[config.mk]
export PLATFORM = asap7
export DESIGN_NAME = comparador_serial
export DESIGN_NICKNAME = d
export VERILOG_FILES = /design/src/rtl/comparador_pkg.sv /design/src/rtl/comparador1bit.sv /design/src/rtl/comparador_serial.sv
export SDC_FILE = /design/constraint.sdc
export NUM_CORES = 1
export LEC_CHECK = 0
export ABC_AREA = 1
export BUFFER_PORTS_ARGS = -buffer_cell BUFx3_ASAP7_75t_R
export CORE_ASPECT_RATIO = 1.75
export CORE_MARGIN = 1
export CORE_UTILIZATION = 58
export CORNER = BC
export DETAILED_ROUTE_END_ITERATION = 8
export PLACE_DENSITY = 0.81
export SETUP_SLACK_MARGIN = 15.0
export SLEW_MARGIN = 0
export SYNTH_ARGS = -nofsm -noshare
export SYNTH_HDL_FRONTEND = slang
export SYNTH_SLANG_ARGS = --single-unit
[constraint.sdc]
# times in ps, capacitances in fF
create_clock -name clk -period 200 [get_ports clk]
set_clock_uncertainty 10 [all_clocks]
set_input_delay 10 -clock clk [delete_from_list [all_inputs] [get_ports clk]]
set_output_delay 10 -clock clk [all_outputs]
set_load 1 [all_outputs]
[src/rtl/comparador_pkg.sv]
// Shared definitions for the comparator family: FSM state encoding and
// the default operand width.
package comparador_pkg;

    typedef enum logic [1:0] {
        OCIOSO  = 2'd0,
        COMPARA = 2'd1,
        FIM     = 2'd2
    } estado_t;

    localparam int COMPARADOR_N_PADRAO = 8;

endpackage

[src/rtl/comparador1bit.sv]
// Single-bit magnitude compare cell. The enable input is the equal-chain
// from the more significant bits: once a difference has been found the
// cell is disabled and all three outputs are forced low.
module comparador1bit (
    input  logic en,
    input  logic a,
    input  logic b,
    output logic maior,
    output logic menor,
    output logic igual
);

    assign maior = en & a & ~b;
    assign menor = en & ~a & b;
    assign igual = en & ~(a ^ b);

endmodule

[src/rtl/comparador_serial.sv]
// Serial magnitude comparator: walks one comparador1bit cell over the
// captured operands MSB-first, one bit per clock, and reports
// igual/maior/menor with a one-cycle pronto pulse.
// Optional feature macro: COMPARADOR_SERIAL_EARLY_EXIT_EN -- when defined,
// the scan stops on the first differing bit instead of running all N bits.
module comparador_serial
    import comparador_pkg::*;
#(
    parameter int N = COMPARADOR_N_PADRAO
) (
    input  logic         clk,
    input  logic         rst,
    input  logic         inicio,
    input  logic [N-1:0] A,
    input  logic [N-1:0] B,
    output logic         ocupado,
    output logic         pronto,
    output logic         igual,
    output logic         maior,
    output logic         menor
);

    localparam int IDX_W = $clog2(N);
    localparam logic [IDX_W-1:0] IDX_MSB  = IDX_W'(N - 1);
    localparam logic [IDX_W-1:0] IDX_ZERO = {IDX_W{1'b0}};

    estado_t          estado_r;
    estado_t          estado_prox_s;
    logic [N-1:0]     a_r;
    logic [N-1:0]     b_r;
    logic [IDX_W-1:0] idx_r;
    logic             cadeia_r;
    logic             maior_flag_r;
    logic             menor_flag_r;
    logic             ocupado_r;
    logic             pronto_r;
    logic             igual_r;
    logic             maior_r;
    logic             menor_r;
    logic             bit_a_s;
    logic             bit_b_s;
    logic             cel_maior_s;
    logic             cel_menor_s;
    logic             cel_igual_s;

    assign bit_a_s = a_r[idx_r];
    assign bit_b_s = b_r[idx_r];

    comparador1bit u_celula (
        .en    (cadeia_r),
        .a     (bit_a_s),
        .b     (bit_b_s),
        .maior (cel_maior_s),
        .menor (cel_menor_s),
        .igual (cel_igual_s)
    );

    // State register.
    always_ff @(posedge clk) begin
        if (rst) begin
            estado_r <= OCIOSO;
        end else begin
            estado_r <= estado_prox_s;
        end
    end

    // Next-state logic: idle until a start request, scan, then one result cycle.
    always_comb begin
        estado_prox_s = estado_r;
        case (estado_r)
            OCIOSO: begin
                if (inicio) begin
                    estado_prox_s = COMPARA;
                end else begin
                    estado_prox_s = OCIOSO;
                end
            end
            COMPARA: begin
`ifdef COMPARADOR_SERIAL_EARLY_EXIT_EN
                // The chain is always 1 on entry to a bit here, so a low cell
                // igual output means this bit is the first difference.
                if ((idx_r == IDX_ZERO) || !cel_igual_s) begin
                    estado_prox_s = FIM;
                end else begin
                    estado_prox_s = COMPARA;
                end
`else
                if (idx_r == IDX_ZERO) begin
                    estado_prox_s = FIM;
                end else begin
                    estado_prox_s = COMPARA;
                end
`endif
            end
            FIM:     estado_prox_s = OCIOSO;
            default: estado_prox_s = OCIOSO;
        endcase
    end

    // Datapath: operand capture, index/chain/flag updates and registered outputs.
    always_ff @(posedge clk) begin
        if (rst) begin
            a_r          <= {N{1'b0}};
            b_r          <= {N{1'b0}};
            idx_r        <= IDX_ZERO;
            cadeia_r     <= 1'b0;
            maior_flag_r <= 1'b0;
            menor_flag_r <= 1'b0;
            ocupado_r    <= 1'b0;
            pronto_r     <= 1'b0;
            igual_r      <= 1'b0;
            maior_r      <= 1'b0;
            menor_r      <= 1'b0;
        end else begin
            case (estado_r)
                OCIOSO: begin
                    if (inicio) begin
                        a_r          <= A;
                        b_r          <= B;
                        idx_r        <= IDX_MSB;
                        cadeia_r     <= 1'b1;
                        maior_flag_r <= 1'b0;
                        menor_flag_r <= 1'b0;
                        igual_r      <= 1'b0;
                        maior_r      <= 1'b0;
                        menor_r      <= 1'b0;
                        ocupado_r    <= 1'b1;
                    end
                end
                COMPARA: begin
                    cadeia_r     <= cel_igual_s;
                    maior_flag_r <= maior_flag_r | cel_maior_s;
                    menor_flag_r <= menor_flag_r | cel_menor_s;
                    idx_r        <= idx_r - IDX_W'(1);
                    if (estado_prox_s == FIM) begin
                        pronto_r <= 1'b1;
                        igual_r  <= cel_igual_s;
                        maior_r  <= maior_flag_r | cel_maior_s;
                        menor_r  <= menor_flag_r | cel_menor_s;
                    end
                end
                FIM: begin
                    pronto_r  <= 1'b0;
                    ocupado_r <= 1'b0;
                end
                default: begin
                    pronto_r  <= 1'b0;
                    ocupado_r <= 1'b0;
                end
            endcase
        end
    end

    assign ocupado = ocupado_r;
    assign pronto  = pronto_r;
    assign igual   = igual_r;
    assign maior   = maior_r;
    assign menor   = menor_r;

endmodule

==> impl_metrics.json, run 1 <==
{
  "grt_max_degree": 23,
  "die_area_um2": 72.9,
  "clk_latency_ps": 37,
  "htreeDepth": 2,
  "finalCritPeriodShare_pct": 93.9,
  "path_clk_slew_ps": 21,
  "synthCells": 198,
  "ir_drop_mv": 8.05,
  "max_clock_freq_ghz": 5.33,
  "hold_class": "in2reg",
  "power.density_nw_per_um2": 20100,
  "layout-drive-gt1-share_pct": 49.8,
  "tightest_slew_ps": 85.5,
  "postRouteAntennaNets": 0,
  "pwr-share-clk_pct": 25.7,
  "grt_pass1_wl_um": 798,
  "seqPwrFrac_pct": 40.3,
  "drtPass1Iterations": 4,
  "synthFlopType": "DFFHQNx1",
  "slew_violations": 0,
  "syn_area_um2": 24.3,
  "swShare_pct": 32.2,
  "netSwitchingPower_mw": 0.212,
  "synth_common_cells": "INVx1, DFFHQNx1, NAND2x1",
  "p_total_mw": 0.657,
  "max_slew_margin_pct": 73.3,
  "hpwl_um": 311,
  "syn_nets": 217,
  "cp.arrival_ps": 206,
  "gr-total-overflow": 0,
  "place_congestion": 0.520,
  "numPortBuffers": 23,
  "cp.required_ps": 218,
  "grt_pass1_vias": 1852,
  "die_h_um": 10.6,
  "design_area_um2": 32.7,
  "vias": 1847,
  "synth.top_cells.by_area": "DFFHQNx1, AOI21x1, OA21x2",
  "cp-start-kind": "flop",
  "synth-seq-cells": 29,
  "routed_wl_um": 473,
  "timing.hold.ws_ps": 4.86,
  "place_area_um2": 27.4,
  "hold_viol_final": 0,
  "yosysWarnings": 1,
  "path_max_fanout": 7,
  "combPwrFrac_pct": 34.0,
  "end_kind": "flop",
  "wl_per_cell_um": 1.39,
  "layout.nets": 297,
  "core_um2": 40.7,
  "clock_path_buffers": 2,
  "die_w_um": 6.90,
  "clock_sinks": 29,
  "avgSynthCellArea_um2": 0.123,
  "cts_tree": "built",
  "drc": 0,
  "internal_power_mw": 0.446,
  "period_minus_slack_ps": 188,
  "synth_cell_type_count": 22,
  "syn2layout_area_growth_pct": 34.3,
  "rsz0062_at_grt": "true",
  "leakage_nw": 19.9,
  "crit_type": "reg2reg",
  "synth_top_area_cell": "DFFHQNx1",
  "vias_per_cell": 5.42,
  "cts_buffers": 5,
  "yosys.area.top_type_share_pct": 34.8,
  "antenna_cells": 0,
  "synthArstFlopShare_pct": 0,
  "outcome": "complete, no violations",
  "seq_area_frac_synth_pct": 34.8,
  "setup_viol": 0,
  "finalSetupTns_ps": 0,
  "start_util_pct": 59.8,
  "rrSetupSlack_ps": 12,
  "drt_iter0_markers": 23,
  "cts_root_buf": "BUFx2",
  "synth.most_common_cell": "INVx1",
  "grtUsageTotal_pct": 8.58,
  "rows": 31,
  "ioPinCount": 24,
  "drv_cap": 0,
  "nFillCells": 180
}
-- cell usage in the layout (no fill, tap or decap), types with 5 or more instances in the layout --
cell type and count:
NOR2x2 5, OA211x2 6, NAND2x1 24, AO21x1 7
INVx1 31, OA21x2 24, BUFx3 31, AOI21x1 24
OAI21x1 9, AND3x1 5, NOR2x1 10, DFFHQNx1 28
BUFx2 52
-- flip-flops by register name, summed over array words and instances (netlist names) --
name          cells
igual             1
cadeia_r          1
b_r               8
menor             1
maior_flag_r      1
maior             1
a_r               8
estado_r          2
menor_flag_r      1
ocupado           1
idx_r             3
pronto            1
-- layout make-up --
cell class	instances	area, µm²	area share, %
Tap cell	62	1.81	5.53
Sequential cell	29	8.47	25.9
Clock buffer	8	0.831	2.54
Timing Repair Buffer	83	6.84	20.9
Multi-Input combinational cell	123	12.9	39.6
Timing Repair inverter	1	0.0875	0.268
Inverter	35	1.71	5.22
-- worst paths after layout --
check | start | end | depth (start not counted)
worst max-delay path | idx_r[0]$_SDFFE_PP0P_ | menor$_SDFFE_PP0P_ | 9
worst min register to register | pronto$_SDFFE_PP0P_ | pronto$_SDFFE_PP0P_ | 2
worst max register to register | idx_r[0]$_SDFFE_PP0P_ | menor$_SDFFE_PP0P_ | 9
worst min-delay path | B[3] | b_r[3]$_SDFFE_PP0P_ | 4
-- through the flow --
stage | setup WS [ps] | instances | utilization [%]
after detailed placement | 10.4 | 280 | 67.4
final | 12.2 | 341 | 80.3
after global placement | 12.9 | 280 | 67.4
after CTS | 14.6 | 340 | 79.3
after floorplan | 19.7 | 198 | -
after global routing | 7.03 | 341 | 80.3
-- what timing repair did --
action | 4_1_cts | 5_1_grt
gates cloned | 1 | 0
resized for setup | 1 | 9
hold buffers | 46 | 1
endpoints found under the setup margin | 4 | 7
setup buffers | 5 | 0
hold endpoints to repair | 27 | 1
pin swaps | 5 | 13
-- power by group through the flow --
stage / clock, mW / combinational (mW) / sequential, mW
4_1_cts: 0.169 / 0.216 / 0.264
6_report: 0.169 / 0.224 / 0.265
5_1_grt: 0.177 / 0.232 / 0.266
2_1_floorplan: 0 / 0.168 / 0.269
3_5_place_dp: 0 / 0.183 / 0.272
3_3_place_gp: 0 / 0.181 / 0.271
-- cells by family after synthesis --
family | count (synthesis) | share of synthesized area [%]
AOI/OAI and AO/OA | 71 | 32.0
buffers and inverters | 46 | 13.1
and+or+nand+nor | 52 | 20.2
DFF | 29 | 34.8
-- worst max-delay path, cell delays in order, from the launching register on --
cell	delay [ps]
DFFHQNx1	47
BUFx6f	23
BUFx6f	16
NOR2x2	9
OAI21x1	9
AOI21x1	13
NOR2x2	15
NOR2x2	12
AOI21x1	12
AOI21x1	11
-- per-layer routing --
metal  up-vias  GRT usage [%]  routed length [µm]
M2         965           15.5                 156
M3          70           20.3                 281
M4          21           2.58                  24
M6           0              0                   0
M1         791              -                   -
M7           -              0                   0
M5           0           2.56                  11
Note: power is estimated with default switching activity, not from simulation.
==> run 2, diff against run 1 <==
CORE_UTILIZATION = 41   (was 58)
PLACE_DENSITY = 0.62   (was 0.81)
==> run 2 against run 1 <==
Compared with the run above:
- wire length fell by 10%
- combinational power fell by 3%
- count of clock-buffer cells in the layout fell by 1
- sequential power barely moved
- register-to-register slack improved by 2 ps
- cell count rose by 2.6%
- worst hold slack got worse by 3.0 ps
- power fell by 7.9%
- flip-flop and latch count did not move
- non-clock buffer count fell by 1
- design area fell by 0.85%
- utilization fell by 24 points
- critical endpoint is now cadeia_r$_SDFFE_PP0P_
- highest routed layer unchanged
==> impl_metrics.json, run 2 (synthesis results as in run 1) <==
{
  "vias_per_cell": 5.11,
  "cp.arrival_ps": 203,
  "hpwl_um": 310,
  "max_clock_freq_ghz": 5.37,
  "grt_max_degree": 23,
  "cp_slowest_stage_delay_ps": 44,
  "outcome": "complete, no violations",
  "core_um2": 57.7,
  "clock_sinks": 29,
  "ir_drop_mv": 8.89,
  "routed-wl-m4_um": 19,
  "htreeDepth": 2,
  "die_h_um": 12.2,
  "leakage_nw": 19.4,
  "cp-start-kind": "flop",
  "vias": 1789,
  "end_kind": "flop",
  "grt_pass1_wl_um": 742,
  "start_util_pct": 42.2,
  "setup_ws_ps": 13.8,
  "path_clk_slew_ps": 21,
  "die_w_um": 7.82,
  "nFillCells": 350,
  "numPortBuffers": 23,
  "ff2ff_path_depth": 11,
  "routed_wl_um": 424,
  "ioPinCount": 24,
  "m3_length_um": 242,
  "layout-drive-gt1-share_pct": 47.8,
  "setup_viol": 0,
  "hold_viol_final": 0,
  "slowest_stage": "DFFHQNx1",
  "gr-total-overflow": 0,
  "tightest_slew_ps": 86.1,
  "drtPass1Iterations": 3,
  "clock_path_buffers": 2,
  "crit_type": "reg2reg",
  "place_inst": 291,
  "path_max_fanout": 5,
  "antenna_cells": 0,
  "die_area_um2": 95.4,
  "max_slew_margin_pct": 73.1,
  "finalSetupTns_ps": 0,
  "critical_path.cell_chain": "BUFx6f -> BUFx6f -> AOI21x1 -> NAND2x1 -> INVx1 -> OAI21x1 -> NAND2x2 -> NOR2x2 -> INVx3 -> NAND2x2 -> AOI21x1",
  "final_common_cell": "BUFx2",
  "syn2layout_area_growth_pct": 33.1,
  "fin_cells": 350,
  "clk_latency_ps": 36,
  "cts_tree": "built",
  "drc": 0,
  "cp.required_ps": 217,
  "grt_pass1_vias": 1789,
  "grtUsageTotal_pct": 6.09,
  "finalCritPeriodShare_pct": 93.1,
  "largestRegisters": "a_r x8, b_r x8, idx_r x3",
  "postRouteAntennaNets": 0,
  "period_minus_slack_ps": 186,
  "drv_cap": 0,
  "layout.nets": 295,
  "final_cell_mix": "BUFx2, INVx1, BUFx3",
  "whs_path_depth": 4,
  "cts_buffers": 5,
  "hold_class": "in2reg",
  "drt_iter0_markers": 21,
  "slew_violations": 0,
  "place_congestion": 0.488,
  "pre_cts_ws_ps": 11.5,
  "timing.hold.ws_ps": 1.83,
  "power.density_nw_per_um2": 18700,
  "wl_per_cell_um": 1.21,
  "cts_root_buf": "BUFx2",
  "wl_m2_um": 141,
  "rows": 37,
  "rsz0062_at_grt": "true"
}
[run 2: worst max-delay path, delay by kind of cell (launching register included)]
kind	cells	cell delay, ps
compound gates	3	28
buf+inv	4	50
flops	1	44
simple gates	4	44
[run 2: layout make-up]
cell class / instances / area, µm² / area share, %
multi-input cells: 123 / 12.8 / 39.6
flip-flops and latches: 29 / 8.46 / 26.1
repair buffers: 82 / 6.72 / 20.7
well taps: 74 / 2.16 / 6.66
inverters: 35 / 1.69 / 5.22
clock buffers: 7 / 0.554 / 1.71
[run 2: timing repair]
item / CTS / global route
setup endpoints to repair: 4 / 6
hold endpoints to repair: 27 / 0
gates resized for setup: 1 / 5
pin swaps: 0 / 9
hold buffers: 46 / 0
setup buffers: 2 / 3
cloned: 0 / 1
[run 2: final timing paths]
check	startpoint	endpoint	slack (ps)
min	inicio	ocupado$_SDFFE_PP0P_	2
max reg2reg	idx_r[0]$_SDFFE_PP0P_	cadeia_r$_SDFFE_PP0P_	14
min reg2reg	cadeia_r$_SDFFE_PP0P_	cadeia_r$_SDFFE_PP0P_	36
max	idx_r[0]$_SDFFE_PP0P_	cadeia_r$_SDFFE_PP0P_	14
[run 2: through the flow]
stage                     instance area, µm²  utilization, %  total power, mW
after global placement                  27.7            48.1            0.455
after global routing                    32.4            56.1            0.627
after CTS                               31.9            55.2            0.601
after detailed placement                27.7            48.1            0.455
final                                   32.4            56.1            0.605
after floorplan                         24.3               -            0.436
[run 2: power by group]
| part | leakage [nW] | switching (mW) | internal (mW) |
|---|---|---|---|
| Sequential | 4.67 | 0.0161 | 0.247 |
| Clock | 0.348 | 0.0732 | 0.0520 |
| Combinational | 14.4 | 0.111 | 0.106 |
| Total | 19.4 | 0.201 | 0.405 |
[run 2: layer usage]
layer	vias up	GRT usage (%)	part of all wire [%]
M4	19	1.74	4.5
M1	786	-	-
M7	-	0	0
M2	939	10.8	33
M6	0	0	0
M5	0	2.90	4.7
M3	45	13.9	57
==> run 3, diff against run 2 <==
CTS_BUF_LIST = BUFx8_ASAP7_75t_R   (was not set)
CTS_CLUSTER_DIAMETER = 25   (was not set)
==> run 3 against run 2 <==
Compared with the run above:
- flip-flop and latch count stayed put
- critical endpoint unchanged
- first-iteration DRC count shrank 19%
- clock power up 71%
==> impl_metrics.json, run 3 (synthesis results as in run 1) <==
{
  "outcome": "complete, no violations",
  "htreeDepth": 2,
  "syn2layout_area_growth_pct": 33.1,
  "vias": 1778,
  "cts_root_buf": "BUFx8",
  "grtUsagem4_pct": 1.74,
  "start_util_pct": 42.2,
  "m2_usage_pct": 10.7,
  "reg2reg_to": "cadeia_r$_SDFFE_PP0P_",
  "hold_class": "in2reg",
  "cts_buffers": 5,
  "clk_latency_ps": 35,
  "drt_iter0_markers": 17,
  "cp-endpoint": "cadeia_r$_SDFFE_PP0P_",
  "crit_cells": 11,
  "drv_cap": 0,
  "max_slew_margin_pct": 73.5,
  "rows": 37,
  "path_clk_slew_ps": 10,
  "finalSetupTns_ps": 0,
  "grtUsageTotal_pct": 6.08,
  "grt_max_degree": 23,
  "reg2reg_from": "idx_r[0]$_SDFFE_PP0P_",
  "routed_wl_um": 425,
  "design_area_um2": 32.4,
  "die_h_um": 12.2,
  "numPortBuffers": 23,
  "leakage_nw": 19.7,
  "ff2ff_path_depth": 11,
  "period_minus_slack_ps": 186,
  "rrSetupSlack_ps": 14,
  "top_usage_layer": "M3",
  "ioPinCount": 24,
  "critical_path.cell_chain": "BUFx6f -> BUFx6f -> AOI21x1 -> NAND2x1 -> INVx1 -> OAI21x1 -> NAND2x2 -> NOR2x2 -> INVx3 -> NAND2x2 -> AOI21x1",
  "setup_viol": 0,
  "layout-drive-gt1-share_pct": 45.9,
  "drtPass1Iterations": 2,
  "postRouteAntennaNets": 0,
  "max_clock_freq_ghz": 5.39,
  "die_area_um2": 95.4,
  "place_congestion": 0.488,
  "grt_pass1_vias": 1733,
  "grt_pass1_wl_um": 731,
  "clock_path_buffers": 2,
  "final_cell_mix": "BUFx2, INVx1, BUFx3",
  "slew_violations": 0,
  "layout.nets": 287,
  "finalCritPeriodShare_pct": 92.8,
  "ir_drop_mv": 12.7,
  "gr-total-overflow": 0,
  "hpwl_um": 310,
  "vias_per_cell": 5.20,
  "hold_viol_final": 0,
  "die_w_um": 7.82,
  "final_common_cell": "BUFx2",
  "drc": 0,
  "cp-start-kind": "flop",
  "cp_slowest_stage_delay_ps": 42,
  "rsz0062_at_grt": "true",
  "place_area_um2": 27.7,
  "end_kind": "flop",
  "path_max_fanout": 6,
  "cp.arrival_ps": 202,
  "use_m3_pct": 13.7,
  "cp-startpoint": "idx_r[0]$_SDFFE_PP0P_",
  "cts_tree": "built",
  "cp.required_ps": 216,
  "clock_sinks": 29,
  "slowest_stage": "DFFHQNx1",
  "antenna_cells": 0,
  "critPathTopFamily": "buffers and inverters",
  "tightest_slew_ps": 84.9,
  "core_um2": 57.7,
  "path_buf_inv": 4,
  "largestRegisters": "a_r x8, b_r x8, idx_r x3",
  "wl_per_cell_um": 1.24,
  "crit_type": "reg2reg",
  "power.density_nw_per_um2": 21300
}
run 3: cell types whose count changed in the layout (fill, tap and decap cells not counted):
cell	delta
BUFx3	+2
BUFx2	-16
BUFx4f	-1
BUFx8	+6
INVx1	+1
run 3: power breakdown:
part           switching [mW]  internal, mW  total, mW  leakage (nW)
logic                   0.110         0.102      0.212          14.1
clock network          0.0775         0.136      0.214         0.930
registers              0.0162         0.249      0.265          4.67
total                   0.204         0.487      0.691          19.7
run 3: layout make-up:
type                            count  area, µm²
Fill cell                         349       25.3
Multi-Input combinational cell    123       12.8
Sequential cell                    29       8.46
Timing Repair Buffer               74       6.17
Tap cell                           74       2.16
Inverter                           35       1.69
Clock buffer                        6       1.05
Clock inverter                      1     0.0437
run 3: worst min-delay path by stage:
stage | startpoint | to | slack [ps] | cells past startpoint
floorplan | A[1] | a_r[1]$_SDFFE_PP0P_ | 6 | 1
global placement | B[4] | b_r[4]$_SDFFE_PP0P_ | 16 | 2
detailed placement | A[1] | a_r[1]$_SDFFE_PP0P_ | 16 | 2
CTS | A[4] | a_r[4]$_SDFFE_PP0P_ | 2 | 4
global route | B[6] | b_r[6]$_SDFFE_PP0P_ | 1 | 4
finish | B[6] | b_r[6]$_SDFFE_PP0P_ | 2 | 4
run 3: what timing repair did:
action,4_1_cts,5_1_grt
endpoints found under the setup margin,1,5
gates resized for setup,1,5
pin swaps,0,8
setup buffers,0,7
hold endpoints to repair,27,0
hold buffers,36,0
gates cloned,0,1
run 3: routing by layer:
layer	vias to the layer above	wire length (µm)
M7	-	0
M6	0	0
M5	0	22
M4	19	18
M3	44	243
M2	945	142
M1	770	-
run 3: stage by stage:
stage	total power [mW]	worst slack [ps]	hold WS [ps]	cells	utilization, %
after global routing	0.713	8.51	1.47	342	56.1
after CTS	0.683	15.9	2.29	334	54.6
after floorplan	0.436	19.7	5.57	198	-
after global placement	0.455	12.7	16.1	291	48.1
final	0.691	14.3	2.43	342	56.1
after detailed placement	0.455	11.5	16.2	291	48.1
run 3: tightest hold or removal path: cells and delay by family:
kind,cells,cell delay (ps)
buffers and inverters,3,33
AOI/OAI and AO/OA,1,15
